File: src/rtl/jtsdram_bank_ctrl_if.sv
`default_nettype none
// ============================================================================
// jtsdram_bank_ctrl_if : rd/wr/ack/rdy request bus between bank clients and
//                        the single-bank SDRAM controller
// Revision 1.0
// ============================================================================
interface jtsdram_bank_ctrl_if;
  logic        rd;
  logic        wr;
  logic [21:0] addr;
  logic [15:0] din;
  logic        ack;
  logic        rdy;
  logic [31:0] dout;

  modport master (output rd, wr, addr, din, input ack, rdy, dout);
  modport slave  (input rd, wr, addr, din, output ack, rdy, dout);
endinterface
`default_nettype wire

File: src/rtl/jtsdram_bank_ctrl.sv
`default_nettype none
// ============================================================================
// jtsdram_bank_ctrl : single-bank SDRAM controller, closed page with
//                     auto-precharge, BL2 reads returning 32-bit words
// Revision 1.0
// ============================================================================
module jtsdram_bank_ctrl #(
  parameter logic [1:0] BA        = 2'd0,
  parameter int         CL        = 2,
  parameter int         TRCD      = 2,
  parameter int         TRP       = 2,
  parameter int         TRFC      = 7,
  parameter int         TREFI     = 390,
  parameter int         INIT_WAIT = 10000
) (
  input  wire                 clk,
  input  wire                 rst,
  jtsdram_bank_ctrl_if.slave  bus,
  output logic                init_done,
  output logic [3:0]          sdram_cmd,
  output logic [1:0]          sdram_ba,
  output logic [12:0]         sdram_a,
  output logic [1:0]          sdram_dqm,
  output logic [15:0]         sdram_dq_out,
  output logic                sdram_dq_oe,
  input  wire  [15:0]         sdram_dq_in
);

  localparam int CNT_W = $clog2(INIT_WAIT + TRFC + TRP + TRCD + CL + 8);
  localparam int RF_W  = $clog2(TREFI + 1);

  localparam logic [3:0] c_nop = 4'b0111;
  localparam logic [3:0] c_act = 4'b0011;
  localparam logic [3:0] c_rd  = 4'b0101;
  localparam logic [3:0] c_wr  = 4'b0100;
  localparam logic [3:0] c_pre = 4'b0010;
  localparam logic [3:0] c_ref = 4'b0001;
  localparam logic [3:0] c_mrs = 4'b0000;
  // Write burst single, sequential BL2
  localparam logic [12:0] c_mode = {3'b000, 1'b1, 2'b00, 3'(CL), 1'b0, 3'b001};

  typedef enum logic [3:0] {
    S_INIT_WAIT, S_INIT_PRE, S_INIT_REF, S_INIT_MRS,
    S_IDLE, S_REFRESH, S_ACT, S_WR, S_RD, S_PRECHG
  } state_t;

  state_t            state_q, state_d;
  logic [CNT_W-1:0]  cnt_q, cnt_d;
  logic [RF_W-1:0]   refc_q, refc_d;
  logic              rfsh_pend_q, rfsh_pend_d;
  logic              ref2_q, ref2_d;
  logic              rnw_q, rnw_d;
  logic [21:0]       addr_q, addr_d;
  logic [15:0]       din_q, din_d;
  logic [15:0]       beat0_q, beat0_d;
  logic              ack_q, ack_d;
  logic              rdy_q, rdy_d;
  logic [31:0]       dout_q, dout_d;
  logic              init_done_q, init_done_d;
  logic [3:0]        cmd_q, cmd_d;
  logic [12:0]       a_q, a_d;
  logic [1:0]        dqm_q, dqm_d;
  logic [15:0]       dq_out_q, dq_out_d;
  logic              oe_q, oe_d;

  always_ff @(posedge clk or posedge rst) begin
    if (rst) state_q <= S_INIT_WAIT;
    else     state_q <= state_d;
  end

  always_comb begin
    state_d     = state_q;
    cnt_d       = cnt_q + 1'b1;
    refc_d      = refc_q;
    rfsh_pend_d = rfsh_pend_q;
    ref2_d      = ref2_q;
    rnw_d       = rnw_q;
    addr_d      = addr_q;
    din_d       = din_q;
    beat0_d     = beat0_q;
    ack_d       = 1'b0;
    rdy_d       = 1'b0;
    dout_d      = dout_q;
    init_done_d = init_done_q;
    cmd_d       = c_nop;
    a_d         = a_q;
    dqm_d       = 2'b11;
    dq_out_d    = dq_out_q;
    oe_d        = 1'b0;

    if (init_done_q)
      refc_d = (refc_q == RF_W'(TREFI - 1)) ? '0 : refc_q + 1'b1;

    case (state_q)
      S_INIT_WAIT: if (cnt_q == CNT_W'(INIT_WAIT - 1)) begin
        cmd_d   = c_pre;
        a_d     = 13'h0400;
        cnt_d   = '0;
        state_d = S_INIT_PRE;
      end
      S_INIT_PRE: if (cnt_q == CNT_W'(TRP - 1)) begin
        cmd_d   = c_ref;
        ref2_d  = 1'b0;
        cnt_d   = '0;
        state_d = S_INIT_REF;
      end
      S_INIT_REF: if (cnt_q == CNT_W'(TRFC - 1)) begin
        cnt_d = '0;
        if (!ref2_q) begin
          cmd_d  = c_ref;
          ref2_d = 1'b1;
        end else begin
          cmd_d   = c_mrs;
          a_d     = c_mode;
          state_d = S_INIT_MRS;
        end
      end
      S_INIT_MRS: if (cnt_q == CNT_W'(1)) begin
        init_done_d = 1'b1;
        cnt_d       = '0;
        state_d     = S_IDLE;
      end
      S_IDLE: begin
        cnt_d = '0;
        if (rfsh_pend_q) begin
          cmd_d       = c_ref;
          rfsh_pend_d = 1'b0;
          state_d     = S_REFRESH;
        end else if (bus.rd || bus.wr) begin
          rnw_d   = bus.rd;
          addr_d  = bus.addr;
          din_d   = bus.din;
          cmd_d   = c_act;
          a_d     = bus.addr[21:9];
          ack_d   = 1'b1;
          state_d = S_ACT;
        end
      end
      // Leave one cycle early so the next command lands exactly TRFC after REF
      S_REFRESH: if (cnt_q == CNT_W'(TRFC - 2)) state_d = S_IDLE;
      S_ACT: if (cnt_q == CNT_W'(TRCD - 1)) begin
        a_d   = {2'b00, 1'b1, 1'b0, addr_q[8:0]};
        dqm_d = 2'b00;
        cnt_d = '0;
        if (rnw_q) begin
          cmd_d   = c_rd;
          state_d = S_RD;
        end else begin
          cmd_d    = c_wr;
          dq_out_d = din_q;
          oe_d     = 1'b1;
          state_d  = S_WR;
        end
      end
      S_WR: if (cnt_q == CNT_W'(1)) begin
        rdy_d   = 1'b1;
        cnt_d   = '0;
        state_d = S_PRECHG;
      end
      // Pad input register adds one cycle on top of CL
      S_RD: begin
        if (cnt_q <= CNT_W'(CL + 1)) dqm_d = 2'b00;
        if (cnt_q == CNT_W'(CL + 1)) beat0_d = sdram_dq_in;
        if (cnt_q == CNT_W'(CL + 2)) begin
          dout_d  = {sdram_dq_in, beat0_q};
          rdy_d   = 1'b1;
          cnt_d   = '0;
          state_d = S_PRECHG;
        end
      end
      S_PRECHG: if (cnt_q == CNT_W'(TRP)) begin
        cnt_d   = '0;
        state_d = S_IDLE;
      end
      default: begin
        cnt_d   = '0;
        state_d = S_INIT_WAIT;
      end
    endcase

    if (init_done_q && refc_q == RF_W'(TREFI - 1)) rfsh_pend_d = 1'b1;
  end

  always_ff @(posedge clk or posedge rst) begin
    if (rst) begin
      cnt_q       <= '0;
      refc_q      <= '0;
      rfsh_pend_q <= 1'b0;
      ref2_q      <= 1'b0;
      rnw_q       <= 1'b0;
      addr_q      <= '0;
      din_q       <= '0;
      beat0_q     <= '0;
      ack_q       <= 1'b0;
      rdy_q       <= 1'b0;
      dout_q      <= '0;
      init_done_q <= 1'b0;
      cmd_q       <= c_nop;
      a_q         <= '0;
      dqm_q       <= 2'b11;
      dq_out_q    <= '0;
      oe_q        <= 1'b0;
    end else begin
      cnt_q       <= cnt_d;
      refc_q      <= refc_d;
      rfsh_pend_q <= rfsh_pend_d;
      ref2_q      <= ref2_d;
      rnw_q       <= rnw_d;
      addr_q      <= addr_d;
      din_q       <= din_d;
      beat0_q     <= beat0_d;
      ack_q       <= ack_d;
      rdy_q       <= rdy_d;
      dout_q      <= dout_d;
      init_done_q <= init_done_d;
      cmd_q       <= cmd_d;
      a_q         <= a_d;
      dqm_q       <= dqm_d;
      dq_out_q    <= dq_out_d;
      oe_q        <= oe_d;
    end
  end

  assign bus.ack      = ack_q;
  assign bus.rdy      = rdy_q;
  assign bus.dout     = dout_q;
  assign init_done    = init_done_q;
  assign sdram_cmd    = cmd_q;
  assign sdram_ba     = BA;
  assign sdram_a      = a_q;
  assign sdram_dqm    = dqm_q;
  assign sdram_dq_out = dq_out_q;
  assign sdram_dq_oe  = oe_q;

endmodule
`default_nettype wire

File: src/flat_wrapper.sv
// flat-port wrapper written by rule: the top's interface ports become plain ports
module jtsdram_bank_ctrl_flat 
#(
  parameter logic [1:0] BA        = 2'd0,
  parameter int         CL        = 2,
  parameter int         TRCD      = 2,
  parameter int         TRP       = 2,
  parameter int         TRFC      = 7,
  parameter int         TREFI     = 390,
  parameter int         INIT_WAIT = 10000
)
  (clk, rst, init_done, sdram_cmd, sdram_ba, sdram_a, sdram_dqm, sdram_dq_out, sdram_dq_oe, sdram_dq_in, bus_rd, bus_wr, bus_addr, bus_din, bus_ack, bus_rdy, bus_dout);
  jtsdram_bank_ctrl_if bus_i ();
  input  wire clk;
  input  wire rst;
  output logic init_done;
  output logic [3:0] sdram_cmd;
  output logic [1:0] sdram_ba;
  output logic [12:0] sdram_a;
  output logic [1:0] sdram_dqm;
  output logic [15:0] sdram_dq_out;
  output logic sdram_dq_oe;
  input  wire  [15:0] sdram_dq_in;
  input wire logic [$bits(bus_i.rd)-1:0] bus_rd;
  input wire logic [$bits(bus_i.wr)-1:0] bus_wr;
  input wire logic [$bits(bus_i.addr)-1:0] bus_addr;
  input wire logic [$bits(bus_i.din)-1:0] bus_din;
  output wire logic [$bits(bus_i.ack)-1:0] bus_ack;
  output wire logic [$bits(bus_i.rdy)-1:0] bus_rdy;
  output wire logic [$bits(bus_i.dout)-1:0] bus_dout;
  assign bus_i.rd = bus_rd;
  assign bus_i.wr = bus_wr;
  assign bus_i.addr = bus_addr;
  assign bus_i.din = bus_din;
  assign bus_ack = bus_i.ack;
  assign bus_rdy = bus_i.rdy;
  assign bus_dout = bus_i.dout;
  jtsdram_bank_ctrl #(.BA(BA), .CL(CL), .TRCD(TRCD), .TRP(TRP), .TRFC(TRFC), .TREFI(TREFI), .INIT_WAIT(INIT_WAIT)) u_core (.clk(clk), .rst(rst), .bus(bus_i), .init_done(init_done), .sdram_cmd(sdram_cmd), .sdram_ba(sdram_ba), .sdram_a(sdram_a), .sdram_dqm(sdram_dqm), .sdram_dq_out(sdram_dq_out), .sdram_dq_oe(sdram_dq_oe), .sdram_dq_in(sdram_dq_in));
endmodule
File: config.mk
export PLATFORM = asap7
export DESIGN_NAME = jtsdram_bank_ctrl_flat
export DESIGN_NICKNAME = d
export VERILOG_FILES = /design/src/rtl/jtsdram_bank_ctrl_if.sv /design/src/rtl/jtsdram_bank_ctrl.sv /design/src/flat_wrapper.sv
export SDC_FILE = /design/constraint.sdc
export NUM_CORES = 1
export LEC_CHECK = 0
export BUFFER_PORTS_ARGS = -buffer_cell BUFx2_ASAP7_75t_R
export CORE_MARGIN = 1
export CORE_UTILIZATION = 60
export CORNER = WC
export DETAILED_ROUTE_END_ITERATION = 10
export GPL_TIMING_DRIVEN = 0
export PLACE_DENSITY = 0.86
export SYNTH_ARGS = -nofsm -noshare
export SYNTH_HDL_FRONTEND = slang
export SYNTH_SLANG_ARGS = --single-unit
File: constraint.sdc
# times in ps, capacitances in fF
create_clock -name clk -period 2250 [get_ports clk]
set_input_delay 112.5 -clock clk [delete_from_list [all_inputs] [get_ports clk]]
set_output_delay 112.5 -clock clk [all_outputs]
set_load 2 [all_outputs]
==> results of run 1 <==
[Yosys cell counts, types with 4 or more instances]
library cell  number  area (sq um)
AO22x1             7         0.919
NOR2x1             5         0.437
AOI21x1            5         0.583
OR4x1              9         0.919
INVx1             97          4.24
DFFASRHQNx1      140          53.1
XOR2x2             5         0.802
OR3x1             12          1.05
OA21x2           105          10.7
AND4x1            19          1.94
BUFx2             32          2.33
OR2x2             31          2.71
OAI21x1            4         0.467
AO21x1            23          2.01
AND3x1            19          1.66
NAND2x1           86          7.52
AND2x2             9         0.787
[metrics by stage]
stage / util, % / total power [W] / hold WS (ps) / instance area, sq um
global route: 77.1 / 0.000274 / 0.398 / 121
detailed placement: 73.7 / 0.000211 / 83.4 / 116
finish: 77.1 / 0.000266 / 7.95 / 121
CTS: 77.1 / 0.000266 / 5.59 / 121
floorplan: - / 0.000187 / 80.4 / 103
global placement: 73.1 / 0.000209 / 83.7 / 115
[registers in the layout, summed over array words and instances, names as in the netlist]
signal	flops
u_core.bus.ack	1
u_core.sdram_dq_oe	1
u_core.sdram_dq_out	16
u_core.cnt_q	14
u_core.sdram_cmd	3
u_core.addr_q	9
u_core.rfsh_pend_q	1
u_core.rnw_q	1
u_core.ref2_q	1
u_core.bus.rdy	1
u_core.sdram_dqm	1
u_core.state_q	4
u_core.bus.dout	32
u_core.din_q	16
u_core.beat0_q	16
u_core.refc_q	9
u_core.init_done	1
u_core.sdram_a	13
[power by group through the flow]
stage	registers, W	logic (W)	clock network (W)
2_1_floorplan	0.0000931	0.0000940	0
3_3_place_gp	0.0000944	0.000114	0
3_5_place_dp	0.0000943	0.000117	0
4_1_cts	0.0000933	0.000118	0.0000550
5_1_grt	0.0000944	0.000123	0.0000571
6_report	0.0000933	0.000118	0.0000546
[final timing paths]
kind                                                 from                                  end  slack, ps  cells past startpoint
max in group asynchronous                             rst        u_core.sdram_dqm[0]$_DFF_PP1_       2048                      4
worst max-delay path            u_core.cnt_q[3]$_DFF_PP0_           u_core.cnt_q[13]$_DFF_PP0_       1672                      6
worst min register to register  u_core.ref2_q$_DFFE_PP0P_            u_core.ref2_q$_DFFE_PP0P_         84                      1
min in group clk                               bus_din[1]          u_core.din_q[1]$_DFFE_PP0P_         20                      2
worst min-delay path                                  rst  u_core.sdram_dq_out[12]$_DFFE_PP0P_          8                      2
worst max register to register  u_core.cnt_q[3]$_DFF_PP0_           u_core.cnt_q[13]$_DFF_PP0_       1672                      6
[logic make-up after synthesis]
kind of cell	count (synthesis)	share of synthesized area, %
AO/OA/AOI/OAI	155	16.8
AND/OR/NAND/NOR	207	19.8
other	2	0.0906
XOR/XNOR	8	1.33
flip-flops	140	54.9
buffers and inverters	132	7.11
[per-layer routing]
metal	routed length [um]	track usage [%]	up-vias
M7	0	0	-
M6	0	0	0
M5	75	3.74	0
M4	251	3.76	91
M3	1020	23.8	553
M2	625	24.8	3715
M1	-	-	2539
[placed cells by master (no fill, tap or decap), types with 3 or more instances in the layout]
cell type,Yosys,routed
TIEHIx1,1,140
AO22x1,7,7
AO21x1,23,23
AOI21x1,5,5
BUFx10,0,17
AND2x2,9,9
DFFASRHQNx1,140,140
OR4x1,9,9
XNOR2x2,3,3
AO32x1,3,3
AOI22x1,3,3
INVx3,0,4
AND5x1,3,3
OR2x2,31,31
BUFx2,32,160
INVx5,0,4
BUFx16f,0,3
NOR2x1,5,5
OR3x1,12,12
AND3x2,3,3
NAND2x1,86,86
TIELOx1,1,3
OA21x2,105,105
OAI21x1,4,4
INVx1,97,96
AND3x1,19,19
XOR2x2,5,5
AND4x1,19,19
[cell type report]
| type | count | share of cell area (%) |
|---|---|---|
| timing repair buffer | 130 | 8.45 |
| clock inverter | 11 | 1.01 |
| buffer | 34 | 2.12 |
| multi-input combinational | 370 | 30.2 |
| tap | 92 | 2.22 |
| inverter | 98 | 3.59 |
| tie | 143 | 5.17 |
| sequential | 140 | 43.9 |
| clock buffer | 21 | 3.30 |
==> metrics.cfg, run 1 <==
[run_status]
status=completed

[die]
core_area_sq_um=157
io_pins=131
rows=46
die_height_um=14.7
initial_core_util_pct=61.5
fp.dieW_um=14.7
dieArea_sq_um=216

[synthesis]
synthFlopType=DFFASRHQNx1
syn_area_sq_um=96.6
async_reset_ff_share_pct=100
seq_area_frac_synth_pct=54.9
syn_inst=644
yosys_warnings=1
syn_area_per_cell_sq_um=0.150
synth_cell_type_count=38
ys_ff_latch=140

[drt]
dr.pass1.iters=4
drt_iter0_markers=180
wirelength_mm=1.97
wl_per_cell_um=1.90
vias=6898
drc=0
final_antenna_net_count=0
avgViaCountPerCell=6.64

[timing]
skew_ps=10.0
rsz0062_at_grt=no
tightest_slew_ps=99.2
finalCriticalPeriod_ps=578
slew_headroom_pct=69.0
worst_slack_ps=1672
hold_viol=0
tns_ps=0
finalCritPeriodShare_pct=25.7
slew_viol_final=0
clock.fmax_mhz=1730
finalSetupViolations=0

[global_routing]
grt_usage_pct=11.4
grt_max_degree=43
grt_pass1_wl_mm=3.14
grt_pass1_vias=6551
grt_overflow_total=0

[critical_path]
cp-start-kind=register
end_kind=register
critical_path.cell_chain=OR5x2 > OR4x2 > OR5x1 > OR2x2 > XOR2x2 > AND2x4
critPathMaxStageDelay_ps=128
path_class=reg2reg
cp_num_buf_inv=0
cp_top_family=simple AND/OR/NAND/NOR gates
worstPathMaxFanout=8
worstPathArrival_ps=668
slowest_stage=DFFASRHQNx1
required_ps=2340

[clock_tree]
cts_tree=built
htree_levels=4
clk_latency_ps=126
cts_resized=0
cts.sink_count=140
postCtsSetupRepairBufs=0
cts-root-buf=BUFx4
cts.clk_slew.worst_paths_ps=24
cts_buffers=17
clk_path_buf_depth=2
hold_buffers=0

[cells_and_area]
stdcell_count=1039
regArea_sq_um=53.1
multi_input_area_sq_um=36.6
layout.nets=992
antenna_cells=0
fillers=733
syn2layout_area_growth_pct=25.2
drive_above_1_share_pct=38.5

[placement]
dp_slack_ps=1687
dp_cells=1007
gp_congestion=0.601
hpwlAfterDp_mm=1.48
io_buffers=127

[min_path]
hold_class=in2async

[power]
ir_drop_mv=0.728
pwr-share-comb_pct=44.4
p_seq_share_pct=35.1
p_clk_share_pct=20.5
switching_share_pct=35.4
leakagePower_nw=1140
power.density_mw_per_mm2=2200
power.switching_w=0.0000941
p_int_w=0.000171

[run]
cap_viol_max_count=0

No activity file was read; power rests on OpenSTA's default activity.
==> inputs of run 2 (changes only) <==
Settings changed: ABC_AREA set to 1, CORE_UTILIZATION 60 to 58, PLACE_DENSITY 0.86 to 0.83.
Clock period 2250 ps to 600 ps, I/O delays scaled along.
==> run 2 against run 1 <==
  * Register-to-register slack lost 1600 ps
  * Critical path depth grew 2
  * Final area grew 18%
  * Clock skew shrank 1.1 ps
  * Core utilization grew 3.2 points
  * Area after synthesis grew 8.5%
  * Final cell count grew 23%
==> metrics.cfg, run 2 <==
[timing]
finalSetupViolations=0
slew_viol_final=0
slew_headroom_pct=34.1
clock.fmax_mhz=1890
tightest_slew_ps=211
rsz0062_at_grt=no
finalCritPeriodShare_pct=88.4
finalCriticalPeriod_ps=530
tns_ps=0
skew_ps=8.98
hold_viol=0
timing.hold.ws_ps=8.44

[placement]
gp_congestion=0.554
io_buffers=127
hpwlAfterDp_mm=1.46
placed_area_sq_um=124

[synthesis]
synth_cell_type_count=39
synth.most_common_cell=DFFASRHQNx1
syn_inst=709
syn_area_per_cell_sq_um=0.148
syn_area_sq_um=105
ys_ff_latch=140
synthFlopType=DFFASRHQNx1
yosys_warnings=1
yosysTopAreaCellShare_pct=50.6
async_reset_ff_share_pct=100
seq_area_frac_synth_pct=50.6
synth_top_cell_by_area=DFFASRHQNx1
synth_top_cells_by_count=DFFASRHQNx1 (140), INVx1 (112), NOR2x1 (103)
synth.area.top_cells=DFFASRHQNx1 (51%), NOR2x1 (8.6%), AO21x1 (5.3%), INVx1 (4.7%), OAI21x1 (4.5%)

[drt]
avgViaCountPerCell=6.29
wirelength_mm=2.30
dr_wl_m3_mm=1.23
drt_iter0_markers=122
wl_m4_um=272
wl_per_cell_um=1.80
dr.pass1.iters=4
drc=0
m2_length_um=693
final_antenna_net_count=0
vias=8028

[cells_and_area]
multi_input_area_sq_um=42.8
fin_util_pct=80.3
mostFrequentLayoutCell=BUFx2
largest_reg_flops=32
drive_above_1_share_pct=37.9
fillers=740
layout.nets=1223
syn2layout_area_growth_pct=35.7
antenna_cells=0
final_cell_mix=BUFx2 (307), DFFASRHQNx1 (140), TIEHIx1 (140)
finalInstanceArea_sq_um=142
regArea_sq_um=53.1

[clock_tree]
cts.sink_count=140
postCtsSetupRepairBufs=0
cts_tree=built
htree_levels=4
cts-root-buf=BUFx4
clk_path_buf_depth=2
cts_buffers=17
clk_latency_ps=126
cts.clk_slew.worst_paths_ps=25

[critical_path]
r2r_cells=8
required_ps=694
r2r_start=u_core.state_q[3]$_DFFE_PP0P_
worstPathMaxFanout=10
end_kind=register
worstPathArrival_ps=624
path_class=reg2reg
r2r_end=u_core.addr_q[2]$_DFFE_PP0P_
cp-start-kind=register
crit_end=u_core.addr_q[2]$_DFFE_PP0P_
reg2reg_slack_ps=70
critPathLaunch=u_core.state_q[3]$_DFFE_PP0P_

[power]
power_w=0.00109
ir_drop_mv=3.63
leakagePower_nw=1500
power.density_mw_per_mm2=7700

[die]
core_area_sq_um=177
rows=49
io_pins=131
fp.dieW_um=15.4
initial_core_util_pct=59.2
dieArea_sq_um=238
die_height_um=15.4

[global_routing]
grt_pass1_wl_mm=3.66
grt_usage_pct=11.9
grt_max_degree=56
grt_overflow_total=0
grt_pass1_vias=7690

[min_path]
worstHoldPathCells=6
hold_class=in2reg

[run]
cap_viol_max_count=0

[run_status]
status=completed

==> run 2: cell count changes after synthesis, sizes merged, moves of 18 or more <==
cell	before	now
AND4	21	3
AO21	23	78
INV	98	123
NAND2	86	62
NOR2	5	111
OA21	105	3
OAI21	4	40
OR2	33	2
==> run 2: critical path, stage by stage, from the launching register on <==
cell and delay [ps]:
DFFASRHQNx1 130, NAND2x1 77, NOR2x2 57, INVx2 45, NOR2x2 42, BUFx3 60, NOR2x1 23, AO21x1 32
BUFx2 30
==> run 2: stage by stage <==
step | setup slack (ps) | instances
2_1_floorplan | 139 | 850
3_3_place_gp | 0.879 | 1075
3_5_place_dp | 107 | 1077
4_1_cts | 76.9 | 1275
5_1_grt | 56.5 | 1276
6_report | 69.7 | 1276
==> run 2: what timing repair did <==
action,4_1_cts,5_1_grt
hold buffers,166,1
hold endpoints to repair,189,5
resized for setup,0,0
==> run 2: power by group <==
part | internal (W) | switching, W
clock network | 0.000116 | 0.0000952
registers | 0.000314 | 0.0000545
logic | 0.000229 | 0.000284
total | 0.000660 | 0.000433
==> run 2: final cells by class <==
class | count | share of cell area (%)
clock buffers | 20 | 2.76
tie cells | 143 | 4.40
repair buffers | 296 | 15.7
well taps | 98 | 2.01
flip-flops and latches | 140 | 37.3
clock inverters | 12 | 1.47
plain buffers | 31 | 2.27
multi-input cells | 413 | 30.1
inverters | 123 | 4.01
==> run 2: logic make-up after synthesis <==
group	Yosys count	share of synthesized area [%]
buffers and inverters	154	8.44
other	2	0.0835
flip-flops	140	50.6
AND/OR/NAND/NOR	244	23.1
XOR/XNOR	14	2.14
AO/OA/AOI/OAI	155	15.6
==> run 2: how the worst min path moves through the flow <==
| stage | endpoint | start | slack (ps) |
|---|---|---|---|
| 2_1_floorplan | u_core.beat0_q[0]$_DFFE_PP0P_ | sdram_dq_in[0] | 37 |
| 3_3_place_gp | u_core.sdram_a[4]$_DFFE_PP0P_ | bus_addr[13] | 66 |
| 3_5_place_dp | u_core.sdram_dq_out[9]$_DFFE_PP0P_ | rst | 60 |
| 4_1_cts | u_core.sdram_dq_out[10]$_DFFE_PP0P_ | rst | 0.2 |
| 5_1_grt | u_core.bus.dout[24]$_DFFE_PP0P_ | sdram_dq_in[8] | 5 |
| 6_report | u_core.sdram_a[3]$_DFFE_PP0P_ | bus_addr[12] | 8 |
==> run 2: per-layer routing <==
metal / vias to the layer above / track usage [%] / share of wire [%]
M7: - / 0 / 0
M6: 0 / 0 / 0
M5: 0 / 3.74 / 4.4
M4: 108 / 3.11 / 12
M3: 668 / 26.1 / 54
M2: 4278 / 24.8 / 30
M1: 2974 / - / -
==> inputs of run 3 (changes only) <==
Settings changed: CORE_UTILIZATION 58 to 35, PLACE_DENSITY 0.83 to 0.54.
==> run 3 against run 2 <==
  * Global-route usage down 4.5 points
  * Sequential share of layout area down 0.21 points
  * Clock power down 2%
  * Routed wire length down 4.7%
==> metrics.cfg, run 3 (synthesis results as in run 2) <==
[critical_path]
r2r_end=u_core.beat0_q[6]$_DFFE_PP0P_
r2r_cells=11
r2r_start=u_core.cnt_q[9]$_DFF_PP0_
path_common_cell=NAND2x2
end_kind=register
critical_path.cell_chain=NAND2x2 > NOR3x2 > NAND2x2 > INVx2 > NAND2x1 > OR3x1 > BUFx3 > BUFx6f > NOR2x1 > BUFx2 > AOI21x1
slowest_stage=DFFASRHQNx1
cp-start-kind=register
worstPathArrival_ps=609
cp_num_buf_inv=4
cp_top_family=simple AND/OR/NAND/NOR gates
path_class=reg2reg
reg2reg_slack_ps=80
required_ps=689
worstPathMaxFanout=10
critPathMaxStageDelay_ps=127

[placement]
io_buffers=127
gp_congestion=0.541
hpwlAfterDp_mm=1.58
dp_slack_ps=98.2

[die]
fp.dieW_um=19.3
die_height_um=19.3
initial_core_util_pct=35.8
dieArea_sq_um=373
io_pins=131
core_area_sq_um=293
rows=63

[power]
ir_drop_mv=2.65
power.density_mw_per_mm2=7530
leakagePower_nw=1500

[drt]
wirelength_mm=2.19
drc=0
avgViaCountPerCell=5.84
dr.pass1.iters=3
drt_iter0_markers=161
m2_length_um=888
vias=7616
dr_wl_m3_mm=1.04
final_antenna_net_count=0
wl_per_cell_um=1.68
wl_m4_um=162

[timing]
worst_slack_ps=79.8
skew_ps=8.62
clock.fmax_mhz=1920
slew_viol_final=0
finalSetupViolations=0
finalCritPeriodShare_pct=86.7
rsz0062_at_grt=no
hold_viol=0
finalCriticalPeriod_ps=520
tightest_slew_ps=231
slew_headroom_pct=27.7

[clock_tree]
cts-root-buf=BUFx4
cts_buffers=17
clk_path_buf_depth=2
clk_latency_ps=125
cts.clk_slew.worst_paths_ps=26
cts_resized=0
htree_levels=4
cts_tree=built
cts.sink_count=140

[global_routing]
grt_pass1_vias=7295
grt_overflow_total=0
grt_pass1_wl_mm=3.53
grt_usage_pct=7.42
grt_max_degree=53

[cells_and_area]
mostFrequentLayoutCell=BUFx2
largest_reg_flops=32
fillers=1667
syn2layout_area_growth_pct=36.5
fin_util_pct=48.8
final_cell_mix=BUFx2 (308), DFFASRHQNx1 (140), TIEHIx1 (140)
antenna_cells=0
layout.nets=1223
drive_above_1_share_pct=37.9

[run_status]
status=completed

[run]
cap_viol_max_count=0

[min_path]
hp-start=sdram_dq_in[12]
hold_class=in2reg
hold_end=u_core.beat0_q[12]$_DFFE_PP0P_
worstHoldPathCells=6

## run 3: cell types whose count changed in the layout (fill, tap and decap cells not counted)
cell / before / now
INVx3: 4 / 1
INVx4: 2 / 5
CKINVDCx6p67: 2 / 0
INVx8: 0 / 1
BUFx8: 2 / 0
CKINVDCx8: 0 / 1
CKINVDCx5p33: 2 / 4
BUFx10: 17 / 16
BUFx2: 307 / 308
## run 3: how the worst max path moves through the flow
| stage | from | endpoint | slack [ps] | cells after the start |
|---|---|---|---|---|
| floorplan | rst | u_core.sdram_cmd[0]$_DFF_PP1_ | 139 | 1 |
| global placement | rst | u_core.sdram_cmd[2]$_DFF_PP1_ | -32 | 2 |
| detailed placement | u_core.state_q[3]$_DFFE_PP0P_ | u_core.sdram_a[1]$_DFFE_PP0P_ | 98 | 10 |
| CTS | u_core.cnt_q[12]$_DFF_PP0_ | u_core.beat0_q[6]$_DFFE_PP0P_ | 75 | 11 |
| global route | u_core.cnt_q[9]$_DFF_PP0_ | u_core.beat0_q[4]$_DFFE_PP0P_ | 54 | 11 |
| finish | u_core.cnt_q[9]$_DFF_PP0_ | u_core.beat0_q[6]$_DFFE_PP0P_ | 80 | 11 |
## run 3: timing repair
action,4_1_cts,5_1_grt
hold buffers,166,1
setup buffers,0,0
endpoints found under the hold margin,110,1
## run 3: layout make-up
| type | instances | area [sq um] | area share [%] |
|---|---|---|---|
| Sequential cell | 140 | 53.1 | 37.1 |
| Multi-Input combinational cell | 413 | 42.8 | 29.9 |
| Tap cell | 126 | 3.67 | 2.57 |
| Clock buffer | 18 | 3.44 | 2.41 |
| Tie cell | 143 | 6.25 | 4.37 |
| Inverter | 123 | 5.70 | 3.99 |
| Buffer | 31 | 3.22 | 2.25 |
| Timing Repair Buffer | 296 | 22.3 | 15.6 |
| Clock inverter | 14 | 2.54 | 1.77 |
## run 3: worst reg2reg max path: stages (launching register included)
cell and delay, ps:
DFFASRHQNx1 127, NAND2x2 47, NOR3x2 43, NAND2x2 38
INVx2 26, NAND2x1 27, OR3x1 31, BUFx3 37
BUFx6f 40, NOR2x1 20, BUFx2 31, AOI21x1 18
## run 3: metrics by stage
step                      area (sq um)  power (W)  setup TNS, ps  std cells  hold WS [ps]
after detailed placement           125   0.000836              0       1105          64.1
after global placement             124   0.000835           -114       1103          66.3
after floorplan                    111   0.000742              0        850          37.0
after global routing               143    0.00112              0       1304          1.54
final                              143    0.00108              0       1304          6.41
after CTS                          143    0.00108              0       1303         0.442
## run 3: routing by layer
layer,vias to the layer above,part of all wire [%],track usage (%)
M1,2974,-,-
M4,106,7.4,2.15
M6,0,0,0
M7,-,0,0
M2,4190,41,17.2
M5,2,4.6,2.54
M3,344,47,14.6
## run 3: power breakdown
part	switching (W)	internal, W
logic	0.000272	0.000229
clock network	0.000102	0.000106
registers	0.0000523	0.000314
